<file path="config.mk">
export PLATFORM = ihp-sg13g2
export DESIGN_NAME = fetch_ctrl_flat
export DESIGN_NICKNAME = d
export VERILOG_FILES = /design/src/rtl/fetch_pkg.sv /design/src/rtl/fetch_ctrl_if.sv /design/src/rtl/fetch_buf.sv /design/src/rtl/fetch_ctrl.sv /design/src/flat_wrapper.sv
export SDC_FILE = /design/constraint.sdc
export NUM_CORES = 1
export LEC_CHECK = 0
export CAP_MARGIN = 20
export CORE_MARGIN = 17
export CORE_UTILIZATION = 55
export DETAILED_ROUTE_END_ITERATION = 6
export DONT_BUFFER_PORTS = 1
export GPL_ROUTABILITY_DRIVEN = 0
export HOLD_SLACK_MARGIN = 0.05
export PLACE_DENSITY = 0.74
export SYNTH_ARGS = -nofsm -noshare
export SYNTH_HDL_FRONTEND = slang
export SYNTH_SLANG_ARGS = --single-unit
</file>
<file path="constraint.sdc">
create_clock -name clk -period 3.15 [get_ports clk]
set_clock_uncertainty 0.1 [all_clocks]
set_input_delay 0.4725 -clock clk [delete_from_list [all_inputs] [get_ports clk]]
set_output_delay 0.4725 -clock clk [all_outputs]
set_load 0.02 [all_outputs]
</file>
<file path="src/rtl/fetch_pkg.sv">
// Shared types and helpers for the instruction-fetch slice.
package fetch_pkg;

  localparam int FETCH_INSTR_W    = 32;
  localparam int FETCH_NUM_INSTRS = 512;
  localparam int FETCH_ADDR_W     = $clog2(FETCH_NUM_INSTRS);

  typedef struct packed {
    logic [FETCH_ADDR_W-1:0]  pc;
    logic [FETCH_INSTR_W-1:0] instr;
  } fetch_entry_t;

  // Depth need not be a power of two, so wrap explicitly.
  function automatic logic [31:0] pc_wrap_inc(
    input logic [31:0] pc,
    input logic [31:0] depth
  );
    return (pc >= depth - 32'd1) ? 32'd0 : pc + 32'd1;
  endfunction

endpackage

</file>
<file path="src/rtl/fetch_ctrl_if.sv">
// Fetch-to-decode valid/ready handshake.
interface fetch_ctrl_if
  import fetch_pkg::*;
#(
  parameter int INSTR_W = FETCH_INSTR_W,
  parameter int ADDR_W  = FETCH_ADDR_W
);

  logic               out_valid;
  logic               out_ready;
  logic [INSTR_W-1:0] out_instr;
  logic [ADDR_W-1:0]  out_pc;

  modport master (
    output out_valid,
    output out_instr,
    output out_pc,
    input  out_ready
  );

  modport slave (
    input  out_valid,
    input  out_instr,
    input  out_pc,
    output out_ready
  );

endinterface

</file>
<file path="src/rtl/fetch_buf.sv">
// Two-entry (output + skid) fetch buffer with push, pop and flush.
module fetch_buf
  import fetch_pkg::*;
#(
  parameter type entry_t = fetch_entry_t
) (
  input  logic       clk,
  input  logic       rst,
  input  logic       i_flush,
  input  logic       i_push,
  input  entry_t     i_push_data,
  input  logic       i_ready,
  output logic       o_valid,
  output entry_t     o_data,
  output logic [1:0] o_occ
);

  logic   r_out_valid;
  logic   r_skid_valid;
  entry_t r_out;
  entry_t r_skid;
  logic   w_pop;
  logic   w_out_free;

  assign w_pop      = r_out_valid && i_ready;
  assign w_out_free = !r_out_valid || w_pop;

  // Skid always refills the output before a new return does.
  always_ff @(posedge clk or posedge rst) begin
    if (rst) begin
      r_out_valid  <= 1'b0;
      r_skid_valid <= 1'b0;
      r_out        <= '0;
      r_skid       <= '0;
    end else if (i_flush) begin
      r_out_valid  <= 1'b0;
      r_skid_valid <= 1'b0;
    end else if (w_out_free) begin
      if (r_skid_valid) begin
        r_out_valid  <= 1'b1;
        r_out        <= r_skid;
        r_skid_valid <= i_push;
        if (i_push)
          r_skid <= i_push_data;
      end else begin
        r_out_valid <= i_push;
        if (i_push)
          r_out <= i_push_data;
      end
    end else if (i_push) begin
      r_skid_valid <= 1'b1;
      r_skid       <= i_push_data;
    end
  end

  assign o_valid = r_out_valid;
  assign o_data  = r_out;
  assign o_occ   = {1'b0, r_out_valid} + {1'b0, r_skid_valid};

endmodule

</file>
<file path="src/rtl/fetch_ctrl.sv">
// Fetch sequencer: PC, read issue and return tracking for a 1-cycle imem.
// Optional perf counters enabled by defining FETCH_CTRL_PERF_EN.
module fetch_ctrl
  import fetch_pkg::*;
#(
  parameter int INSTR_W    = FETCH_INSTR_W,
  parameter int NUM_INSTRS = FETCH_NUM_INSTRS,
  parameter int ADDR_W     = $clog2(NUM_INSTRS),
  parameter int RESET_PC   = 0
) (
  input  logic               clk,
  input  logic               rst,
  input  logic               fetch_en,
  output logic [ADDR_W-1:0]  imem_addr,
  input  logic [INSTR_W-1:0] imem_rdata,
  input  logic               redirect_valid,
  input  logic [ADDR_W-1:0]  redirect_addr,
  fetch_ctrl_if.master       out_if
`ifdef FETCH_CTRL_PERF_EN
  ,
  output logic [31:0]        perf_fetched,
  output logic [31:0]        perf_stall
`endif
);

  typedef struct packed {
    logic [ADDR_W-1:0]  pc;
    logic [INSTR_W-1:0] instr;
  } entry_t;

  logic [ADDR_W-1:0] r_pc;
  logic [ADDR_W-1:0] r_req_pc;
  logic              r_req_valid;
  logic              w_pop;
  logic              w_issue;
  logic [1:0]        w_occ;
  logic [2:0]        w_pending;
  logic [ADDR_W-1:0] w_pc_inc;
  logic [ADDR_W-1:0] w_redir_pc;
  logic              w_head_valid;
  entry_t            w_ret;
  entry_t            w_head;

  assign w_pop     = w_head_valid && out_if.out_ready;
  // Issue only when every outstanding word still has a slot.
  assign w_pending = 3'(w_occ) + 3'(r_req_valid) - 3'(w_pop);
  assign w_issue   = fetch_en && !redirect_valid &&
                     (w_pending <= 3'd1);

  assign w_pc_inc   = ADDR_W'(pc_wrap_inc(32'(r_pc),
                                          32'(NUM_INSTRS)));
  assign w_redir_pc = (32'(redirect_addr) >= 32'(NUM_INSTRS)) ?
                      '0 : redirect_addr;

  always_ff @(posedge clk or posedge rst) begin
    if (rst) begin
      r_pc        <= ADDR_W'(RESET_PC);
      r_req_valid <= 1'b0;
      r_req_pc    <= '0;
    end else if (redirect_valid) begin
      r_pc        <= w_redir_pc;
      r_req_valid <= 1'b0;
    end else begin
      r_req_valid <= w_issue;
      if (w_issue) begin
        r_req_pc <= r_pc;
        r_pc     <= w_pc_inc;
      end
    end
  end

  assign w_ret.pc    = r_req_pc;
  assign w_ret.instr = imem_rdata;

  fetch_buf #(
    .entry_t (entry_t)
  ) u_buf (
    .clk         (clk),
    .rst         (rst),
    .i_flush     (redirect_valid),
    .i_push      (r_req_valid),
    .i_push_data (w_ret),
    .i_ready     (out_if.out_ready),
    .o_valid     (w_head_valid),
    .o_data      (w_head),
    .o_occ       (w_occ)
  );

  assign imem_addr        = r_pc;
  assign out_if.out_valid = w_head_valid;
  assign out_if.out_instr = w_head.instr;
  assign out_if.out_pc    = w_head.pc;

`ifdef FETCH_CTRL_PERF_EN
  logic [31:0] r_perf_fetched;
  logic [31:0] r_perf_stall;

  always_ff @(posedge clk or posedge rst) begin
    if (rst) begin
      r_perf_fetched <= '0;
      r_perf_stall   <= '0;
    end else begin
      if (w_pop)
        r_perf_fetched <= r_perf_fetched + 32'd1;
      if (w_head_valid && !out_if.out_ready)
        r_perf_stall <= r_perf_stall + 32'd1;
    end
  end

  assign perf_fetched = r_perf_fetched;
  assign perf_stall   = r_perf_stall;
`endif

endmodule

</file>
<file path="src/flat_wrapper.sv">
// flat-port wrapper written by rule: the top's interface ports become plain ports
module fetch_ctrl_flat import fetch_pkg::*;
#(
  parameter int INSTR_W    = FETCH_INSTR_W,
  parameter int NUM_INSTRS = FETCH_NUM_INSTRS,
  parameter int ADDR_W     = $clog2(NUM_INSTRS),
  parameter int RESET_PC   = 0
)
  (clk, rst, fetch_en, imem_addr, imem_rdata, redirect_valid, redirect_addr, out_if_out_valid, out_if_out_instr, out_if_out_pc, out_if_out_ready);
  fetch_ctrl_if #(.INSTR_W(INSTR_W), .ADDR_W(ADDR_W)) out_if_i ();
  input  logic clk;
  input  logic rst;
  input  logic fetch_en;
  output logic [ADDR_W-1:0] imem_addr;
  input  logic [INSTR_W-1:0] imem_rdata;
  input  logic redirect_valid;
  input  logic [ADDR_W-1:0] redirect_addr;
  output wire logic [$bits(out_if_i.out_valid)-1:0] out_if_out_valid;
  output wire logic [$bits(out_if_i.out_instr)-1:0] out_if_out_instr;
  output wire logic [$bits(out_if_i.out_pc)-1:0] out_if_out_pc;
  input wire logic [$bits(out_if_i.out_ready)-1:0] out_if_out_ready;
  assign out_if_out_valid = out_if_i.out_valid;
  assign out_if_out_instr = out_if_i.out_instr;
  assign out_if_out_pc = out_if_i.out_pc;
  assign out_if_i.out_ready = out_if_out_ready;
  fetch_ctrl #(.INSTR_W(INSTR_W), .NUM_INSTRS(NUM_INSTRS), .ADDR_W(ADDR_W), .RESET_PC(RESET_PC)) u_core (.clk(clk), .rst(rst), .fetch_en(fetch_en), .imem_addr(imem_addr), .imem_rdata(imem_rdata), .redirect_valid(redirect_valid), .redirect_addr(redirect_addr), .out_if(out_if_i));
endmodule
</file>
### Word-level counts from Yosys, hierarchy flattened

Cells that the tools add are included.

* magnitude comparators: 2
* muxes and demuxes: 16
* bitwise logic cells: 1
* reductions and logical operators: 13
* add/sub/neg operators: 4
* equal/unequal tests: 1

Operator list (number)
* 41-bit 2-to-1 mux: 5
* 9-bit 2-to-1 mux: 3
* 9-bit by 1-bit adder with 9-bit output (second input constant): 1
* 9-bit >= comparator (second input constant): 1
* 1-bit 2-to-1 mux: 8
* 2-bit nonzero test: 3
* 2-bit AND reduction: 2
* 2-bit by 1-bit adder with 3-bit output: 1
* 3-bit by 1-bit <= comparator with 1-bit output (second input constant): 1
* 1-bit logical AND: 3
* 3-bit AND reduction: 1
* 3-bit nonzero test: 1
* 3-bit by 1-bit subtractor with 3-bit output: 1
* 1-bit by 1-bit adder with 2-bit output: 1
* 1-bit logical NOT: 2
* 2-bit inequality test (second input constant): 1
* 1-bit logical OR: 1
* 1-bit inverter: 1

* flip-flop bits (word level): 103
* output and inout port bits: 51

### Depth between registers and ports, before layout

Gate-level depths: netlist of run 1.

* depth in word-level cells: 7
* mapped depth: 7
* mapped depth without buffers: 5

### Modules after synthesis

A second synthesis of run 1 with hierarchy kept.

* cell total of the unflattened synthesis: 357
* area total of the unflattened synthesis: 8761.7 um^2

By module, submodules not included
* fetch_buf: instances 1, area an instance 6680.6 um^2, cells each 234, seq. area each 4115.1 um^2
* fetch_ctrl: instances 1, area an instance 2081.0 um^2, cells each 123, seq. area each 930.8 um^2

### Worst setup path before layout of run 1

OpenSTA, ideal clock, no wires.

* kind: input port to flip-flop
* from: input out_if_out_ready
* to: register u_core.r_req_pc[0]
* data arrival time: 1219 ps
* stages: 6
* path buffers: 1
* path slack: 1713 ps
* path through: nor2b_1 o21ai_1 and2_1 nand3b_1 buf_4 mux2_1

* longest elaborated chain between the ends: 5

Ends and longest elaborated chain
* start: declaration: RTL line flat_wrapper.sv:21 `input wire logic [$bits(out_if_i.out_ready)-1:0] out_if_out_ready;`
* 1-bit logical AND: RTL line fetch_ctrl.sv:44 `assign w_pop = w_head_valid && out_if.out_ready;`
* 3-bit by 1-bit subtractor with 3-bit output: RTL line fetch_ctrl.sv:46 `assign w_pending = 3'(w_occ) + 3'(r_req_valid) - 3'(w_pop);`
* 3-bit by 1-bit <= comparator with 1-bit output: RTL line fetch_ctrl.sv:48 `(w_pending <= 3'd1);`
* 1-bit logical AND: RTL line fetch_ctrl.sv:47 `assign w_issue = fetch_en && !redirect_valid &&`
* 2-bit AND reduction (no source line)
* end signal: assignment: RTL line fetch_ctrl.sv:66 `r_req_pc <= r_pc;`
* end: declaration: RTL line fetch_ctrl.sv:32 `logic [ADDR_W-1:0] r_req_pc;`

No other way between the ends.
A chain may end at the register's enable or synchronous reset.

### Final worst setup path of run 1

* from: register u_core.u_buf.r_out_valid (netlist: u_core.u_buf.o_valid)
* to: register u_core.u_buf.r_skid[26] (netlist name)

* longest elaborated chain between the ends: 4

Ends and longest elaborated chain
* start: declaration: RTL line fetch_buf.sv:18 `logic r_out_valid;`
* start signal: assignment: RTL line fetch_buf.sv:46 `r_out_valid <= i_push;`
* 1-bit logical NOT / 1-bit logical AND (equally long branches): RTL line fetch_buf.sv:26, fetch_buf.sv:25
* 1-bit logical OR *: RTL line fetch_buf.sv:26 `assign w_out_free = !r_out_valid || w_pop;`
* 2-bit inequality test (no source line)
* 2-bit AND reduction (no source line)
* end signal: assignment: RTL line fetch_buf.sv:44 `r_skid <= i_push_data;`
* end signal: assignment: RTL line fetch_buf.sv:52 `r_skid <= i_push_data;`
* end: declaration: RTL line fetch_buf.sv:21 `entry_t r_skid;`

Mark *: on every way between the ends. The rest lies on a longest branch, timed or not.

==> metrics.md, run 1 <==
| Metric | Value |
|---|---|
| Routed via count | `2911` |
| Largest net degree at the start of global routing | `24` |
| N_diodes | `0` |
| Root buffer cell | `buf_4` |
| DP Wirelength | `10400 µm` |
| Critical Path AT | `1.90 ns` |
| Antenna violations before repair | `0` |
| RSZ-0062 raised after global routing | `false` |
| Fmax | `0.562 GHz` |
| Drt initial violations | `144` |
| Pins over their fanout limit | `1` |
| Worst hold slack | `0.0913 ns` |
| Die Y | `156 µm` |
| # resized after CTS | `0` |
| Failing checks | `fanout limit` |
| Max cap viols | `0` |
| Share of layout cells above drive strength 1 | `4.20%` |
| Hold Startpoint | `redirect_valid` |
| CP Launch Point | `u_core.u_buf.o_valid$_DFFE_PP0P_` |
| Synth-to-Final Area Change | `7.19%` |
| Final Hold Fails | `0` |
| DR pass1 iterations | `4` |
| Clk pin slew, worst setup/hold paths | `0.04 ns` |
| DRC viols | `0` |
| Yosys reg bits | `103` |
| Commonest non-fill, non-tap cell in the layout | `dfrbpq_1` |
| Worst-margin pin slew | `0.383 ns` |
| Syn_nets | `450` |
| Mapped Cells | `404` |
| WS Path Type | `reg -> reg` |
| GRT Residual Overflow | `0` |
| Port bufs | `0` |
| Clock sinks | `103` |
| Tot GR Track Use | `7.44%` |
| Setup TNS | `0 ns` |
| Row count | `31` |
| Required @ worst endpoint | `3.27 ns` |
| Mean Syn Cell Area | `20.2 µm²` |
| Post-CTS Hold Buffers | `0` |
| TAP cells | `0` |
| Number of library cell types mapped by synthesis | `23` |
| CTS max path bufs | `2` |
| Drt via density | `6.44` |
| Reg2reg start | `u_core.u_buf.o_valid$_DFFE_PP0P_` |
| Fill cells | `697` |
| Mapped cell area | `0.00815 mm²` |
| Worst min-delay path category | `in -> reg` |
| Most frequent cells in the layout | `dfrbpq_1, a21oi_1, mux2_1, buf_1, nor2_1` |
| Starting density of the core | `57.3%` |
| Top-Level Pins | `97` |
| H-tree depth | `4` |
| Post-layout util | `61.4%` |
| Total CTS buffers | `17` |
| Slew HR | `84.7%` |
| Status | `finished, violations left` |
| CP max FO | `8` |
| Leakage power | `396 nW` |
| Worst skew pair latency | `0.33 ns` |
| Final period utilization | `56.5%` |
| CTS tree | `done` |
| Critical Path End Type | `flop` |
| Die Wd | `156 µm` |
| Fin crit period | `1.78 ns` |
| Die area | `0.0243 mm²` |
| Seq/Total Area, Yosys | `61.9%` |
| Slew Viols, Final | `0` |
| PD cells | `365 mW/mm²` |
| FF-to-FF setup slack | `1.37 ns` |
| WL final | `13100 µm` |
| Vias in the first global route | `2994` |
| Routed len/inst | `29.0 µm` |
| Worst vdd ir | `3390 µV` |
| Number of nets in the layout | `491` |
| Core ar. | `0.0142 mm²` |
| Final setup violation count | `0` |
| CP startpoint kind | `flop` |
| First-pass GRT wire length | `20300 µm` |
| Warnings, synthesis | `1` |
| Postcts setup bufs | `0` |
| Ys flop type | `dfrbpq_1` |
| Post-route ant nets | `0` |
-- final timing paths --
| check | endpoint | cells after the start |
|---|---|---|
| setup / recovery | u_core.u_buf.r_skid[26]$_DFFE_PP0P_ | 6 |
| hold / removal | u_core.u_buf.o_valid$_DFFE_PP0P_ | 1 |
| setup reg to reg | u_core.u_buf.r_skid[26]$_DFFE_PP0P_ | 6 |
| hold reg to reg | u_core.u_buf.r_skid[20]$_DFFE_PP0P_ | 1 |
| max in group asynchronous | u_core.u_buf.o_valid$_DFFE_PP0P_ | 4 |
| min in group asynchronous | u_core.u_buf.r_skid[15]$_DFFE_PP0P_ | 1 |
-- synth_stat cells, drive strengths merged, types with 2 or more instances --
master	number	share of area, %
nand3	2	0.22
and2	4	0.45
o21ai	8	0.89
xor2	4	0.71
nor3	4	0.45
nand2	11	0.98
mux2	51	11
nor2	46	4.1
buf	26	2.5
xnor2	4	0.71
nor2b	43	4.8
nand4	5	0.67
a21oi	83	9.2
inv	5	0.33
dfrbpq	103	62
-- power by group --
group | internal [mW] | total (mW) | switching (mW)
sequential | 2.08 | 2.27 | 0.185
clock | 0.392 | 0.694 | 0.302
combinational | 0.131 | 0.229 | 0.0978
-- metal layers --
layer,wire length (µm),vias to the layer above,global-route usage (%)
Metal5,0,-,0
Metal1,-,1547,-
Metal2,6910,1314,18.6
Metal4,279,0,0.0187
Metal3,5930,50,11.8
-- metrics by stage --
stage	setup slack [ns]	total power [mW]	instances	area, µm²
floorplan	0.598	2.44	404	8150
CTS	1.36	3.22	452	8740
finish	1.37	3.19	452	8740
global route	1.23	3.31	452	8740
global placement	1.29	2.50	426	8300
detailed placement	1.22	2.52	426	8300
-- cells by family (layout without fill, tap and decap cells) --
kind of cell / Yosys count / after routing / share of synthesized area, %
AO/OA/AOI/OAI: 92 / 92 / 10.3
flip-flops: 103 / 103 / 61.9
AND/OR/NAND/NOR: 119 / 119 / 12.2
XOR/XNOR: 8 / 8 / 1.42
buffers and inverters: 31 / 79 / 2.85
multiplexers: 51 / 51 / 11.3
-- final cells by class --
cell class / instances / area [µm²] / share of cell area [%]
clock inverter: 9 / 49.0 / 0.561
timing repair buffer: 48 / 350 / 4.01
multi-input combinational: 270 / 2880 / 32.9
sequential: 103 / 5050 / 57.7
inverter: 5 / 27.2 / 0.311
clock buffer: 17 / 392 / 4.48
-- state kept, by name, indices dropped and copies added (netlist names) --
name	cells
u_core.u_buf.r_skid	41
u_core.r_req_valid	1
u_core.imem_addr	9
u_core.u_buf.r_skid_valid	1
u_core.u_buf.o_data	41
u_core.u_buf.o_valid	1
u_core.r_req_pc	9
-- critical path, cell delays in order (launching register included) --
cell and delay, ns:
dfrbpq_1 0.25, nor2b_1 0.20, o21ai_1 0.21, nor2_2 0.21, buf_1 0.22, buf_1 0.26
mux2_1 0.22
Note: power is estimated with default switching activity, not from simulation.
==> run 2: changes to the inputs <==
- PLACE_DENSITY: 0.74 -> 0.77
- clock period: 3.15 -> 1.47 ns (I/O delays scaled with it)
==> metrics.md, run 2 (synthesis results as in run 1) <==
| Metric | Value |
|---|---|
| Non-filler instance count after layout | `524 (was 452)` |
| DR pass1 iterations | `4 (unchanged)` |
| TAP cells | `0 (unchanged)` |
| Worst skew pair latency | `0.34 ns (was 0.33 ns)` |
| Vias in the first global route | `3340 (was 2994)` |
| WS Path Type | `in -> reg (was reg -> reg)` |
| Antenna violations before repair | `0 (unchanged)` |
| PD cells | `716 mW/mm² (was 365 mW/mm²)` |
| Placed cells | `449 (was 426)` |
| Row count | `31 (unchanged)` |
| Share of layout cells above drive strength 1 | `7.25% (was 4.20%)` |
| H-tree depth | `4 (unchanged)` |
| Clk pin slew, worst setup/hold paths | `0.04 ns (about the same)` |
| Min setup slack post-route | `0.0598 ns (was 1.37 ns)` |
| Final period utilization | `95.9%` |
| Die Wd | `156 µm (unchanged)` |
| Worst vdd ir | `6970 µV (was 3390 µV)` |
| Number of nets in the layout | `563 (was 491)` |
| Final setup violation count | `0 (unchanged)` |
| Worst-margin pin slew | `0.246 ns (was 0.383 ns)` |
| Routed len/inst | `27.6 µm (was 29.0 µm)` |
| Root buffer cell | `buf_4 (unchanged)` |
| Largest net degree at the start of global routing | `22 (was 24)` |
| CP startpoint kind | `input port (was flop)` |
| Setup TNS | `0 ns (unchanged)` |
| Post-route cell area | `0.00975 mm² (was 0.00874 mm²)` |
| Leakage power | `354 nW (was 396 nW)` |
| Design Power | `6.98 mW (was 3.19 mW)` |
| Slew Viols, Final | `0 (unchanged)` |
| Critical Path AT | `1.52 ns (was 1.90 ns)` |
| Post-layout util | `68.5% (was 61.4%)` |
| Drt initial violations | `178 (was 144)` |
| Max cap viols | `0 (unchanged)` |
| Placed cell areas | `0.00853 mm² (was 0.00830 mm²)` |
| Die area | `0.0243 mm² (unchanged)` |
| DP Wirelength | `10500 µm (was 10400 µm)` |
| Post-Place Setup Slack | `0.113 ns (was 1.22 ns)` |
| Worst hold slack | `0.0648 ns (was 0.0913 ns)` |
| Routed via count | `3262 (was 2911)` |
| N_diodes | `0 (unchanged)` |
| Failing checks | `fanout limit (unchanged)` |
| RSZ-0062 raised after global routing | `false (unchanged)` |
| Fill cells | `627 (was 697)` |
| Drt via density | `6.23 (was 6.44)` |
| Fmax | `0.709 GHz` |
| CP max FO | `8 (unchanged)` |
| Die Y | `156 µm (unchanged)` |
| Core ar. | `0.0142 mm² (unchanged)` |
| Post-route ant nets | `0 (unchanged)` |
| Pins over their fanout limit | `1 (unchanged)` |
| Most frequent cells in the layout | `dfrbpq_1, a21oi_1, buf_1, mux2_1 (was dfrbpq_1, a21oi_1, mux2_1, buf_1, nor2_1)` |
| First-pass GRT wire length | `22800 µm (was 20300 µm)` |
| Port bufs | `0 (unchanged)` |
| Tot GR Track Use | `8.26% (was 7.44%)` |
| GRT Residual Overflow | `0 (unchanged)` |
| Total CTS buffers | `17 (unchanged)` |
| Starting density of the core | `57.3% (unchanged)` |
| Worst min-delay path category | `in -> reg (unchanged)` |
| Critical Path End Type | `flop (unchanged)` |
| WL final | `14400 µm (was 13100 µm)` |
| Clock sinks | `103 (unchanged)` |
| Fin crit period | `1.41 ns` |
| Final Hold Fails | `0 (unchanged)` |
| CTS tree | `done (unchanged)` |
| Commonest non-fill, non-tap cell in the layout | `dfrbpq_1 (unchanged)` |
| DRC viols | `0 (unchanged)` |
| CTS max path bufs | `2 (unchanged)` |
| Synth-to-Final Area Change | `19.5% (was 7.19%)` |
| Slew HR | `90.2% (was 84.7%)` |
| Required @ worst endpoint | `1.58 ns (was 3.27 ns)` |
| Status | `finished, violations left (unchanged)` |
| Top-Level Pins | `97 (unchanged)` |
-- run 2: repair_timing --
action | 4_1_cts | 5_1_grt
endpoints found under the setup margin | 0 | 36
hold buffers | 45 | 0
resized for setup | 0 | 5
setup buffers | 0 | 1
hold endpoints to repair | 77 | 0
-- run 2: routing by layer --
metal	track usage [%]	wire (µm)	up-vias
Metal5	0	0	-
Metal4	0.0562	273	0
Metal3	12.9	6350	55
Metal2	21.0	7820	1509
Metal1	-	-	1698
-- run 2: final timing paths --
check                      slack, ns  cells past startpoint                             endpoint                           startpoint
max reg2reg                     0.14                      6   u_core.u_buf.r_skid[2]$_DFFE_PP0P_     u_core.u_buf.o_valid$_DFFE_PP0P_
max in group asynchronous       0.87                      3  u_core.u_buf.o_data[32]$_DFFE_PP0P_                                  rst
min                             0.06                      4      u_core.imem_addr[7]$_DFFE_PP0P_                             fetch_en
min reg2reg                     0.22                      1  u_core.u_buf.r_skid[22]$_DFFE_PP0P_  u_core.u_buf.r_skid[22]$_DFFE_PP0P_
min in group asynchronous       0.08                      2   u_core.u_buf.r_skid[8]$_DFFE_PP0P_                                  rst
max                             0.06                      9  u_core.u_buf.o_data[21]$_DFFE_PP0P_                       redirect_valid
-- run 2: final cells by class --
| cell class | count | area, µm² | share of cell area, % |
|---|---|---|---|
| Sequential cell | 103 | 5050 | 51.8 |
| Multi-Input combinational cell | 270 | 2880 | 29.6 |
| Timing Repair Buffer | 120 | 1350 | 13.8 |
| Clock buffer | 17 | 392 | 4.02 |
| Clock inverter | 9 | 49.0 | 0.503 |
| Inverter | 5 | 29.0 | 0.298 |
-- run 2: where the power goes --
part / internal (mW) / switching [mW] / total (mW)
Sequential: 4.46 / 0.369 / 4.83
Clock: 0.840 / 0.667 / 1.51
Combinational: 0.365 / 0.277 / 0.642
-- run 2: worst max-delay path, cell delays in order --
cell	delay, ns
dlygate4sd3_1	0.36
buf_1	0.14
buf_2	0.16
nor3_2	0.13
buf_8	0.12
buf_4	0.11
buf_1	0.15
nor2_1	0.06
a21oi_1	0.07
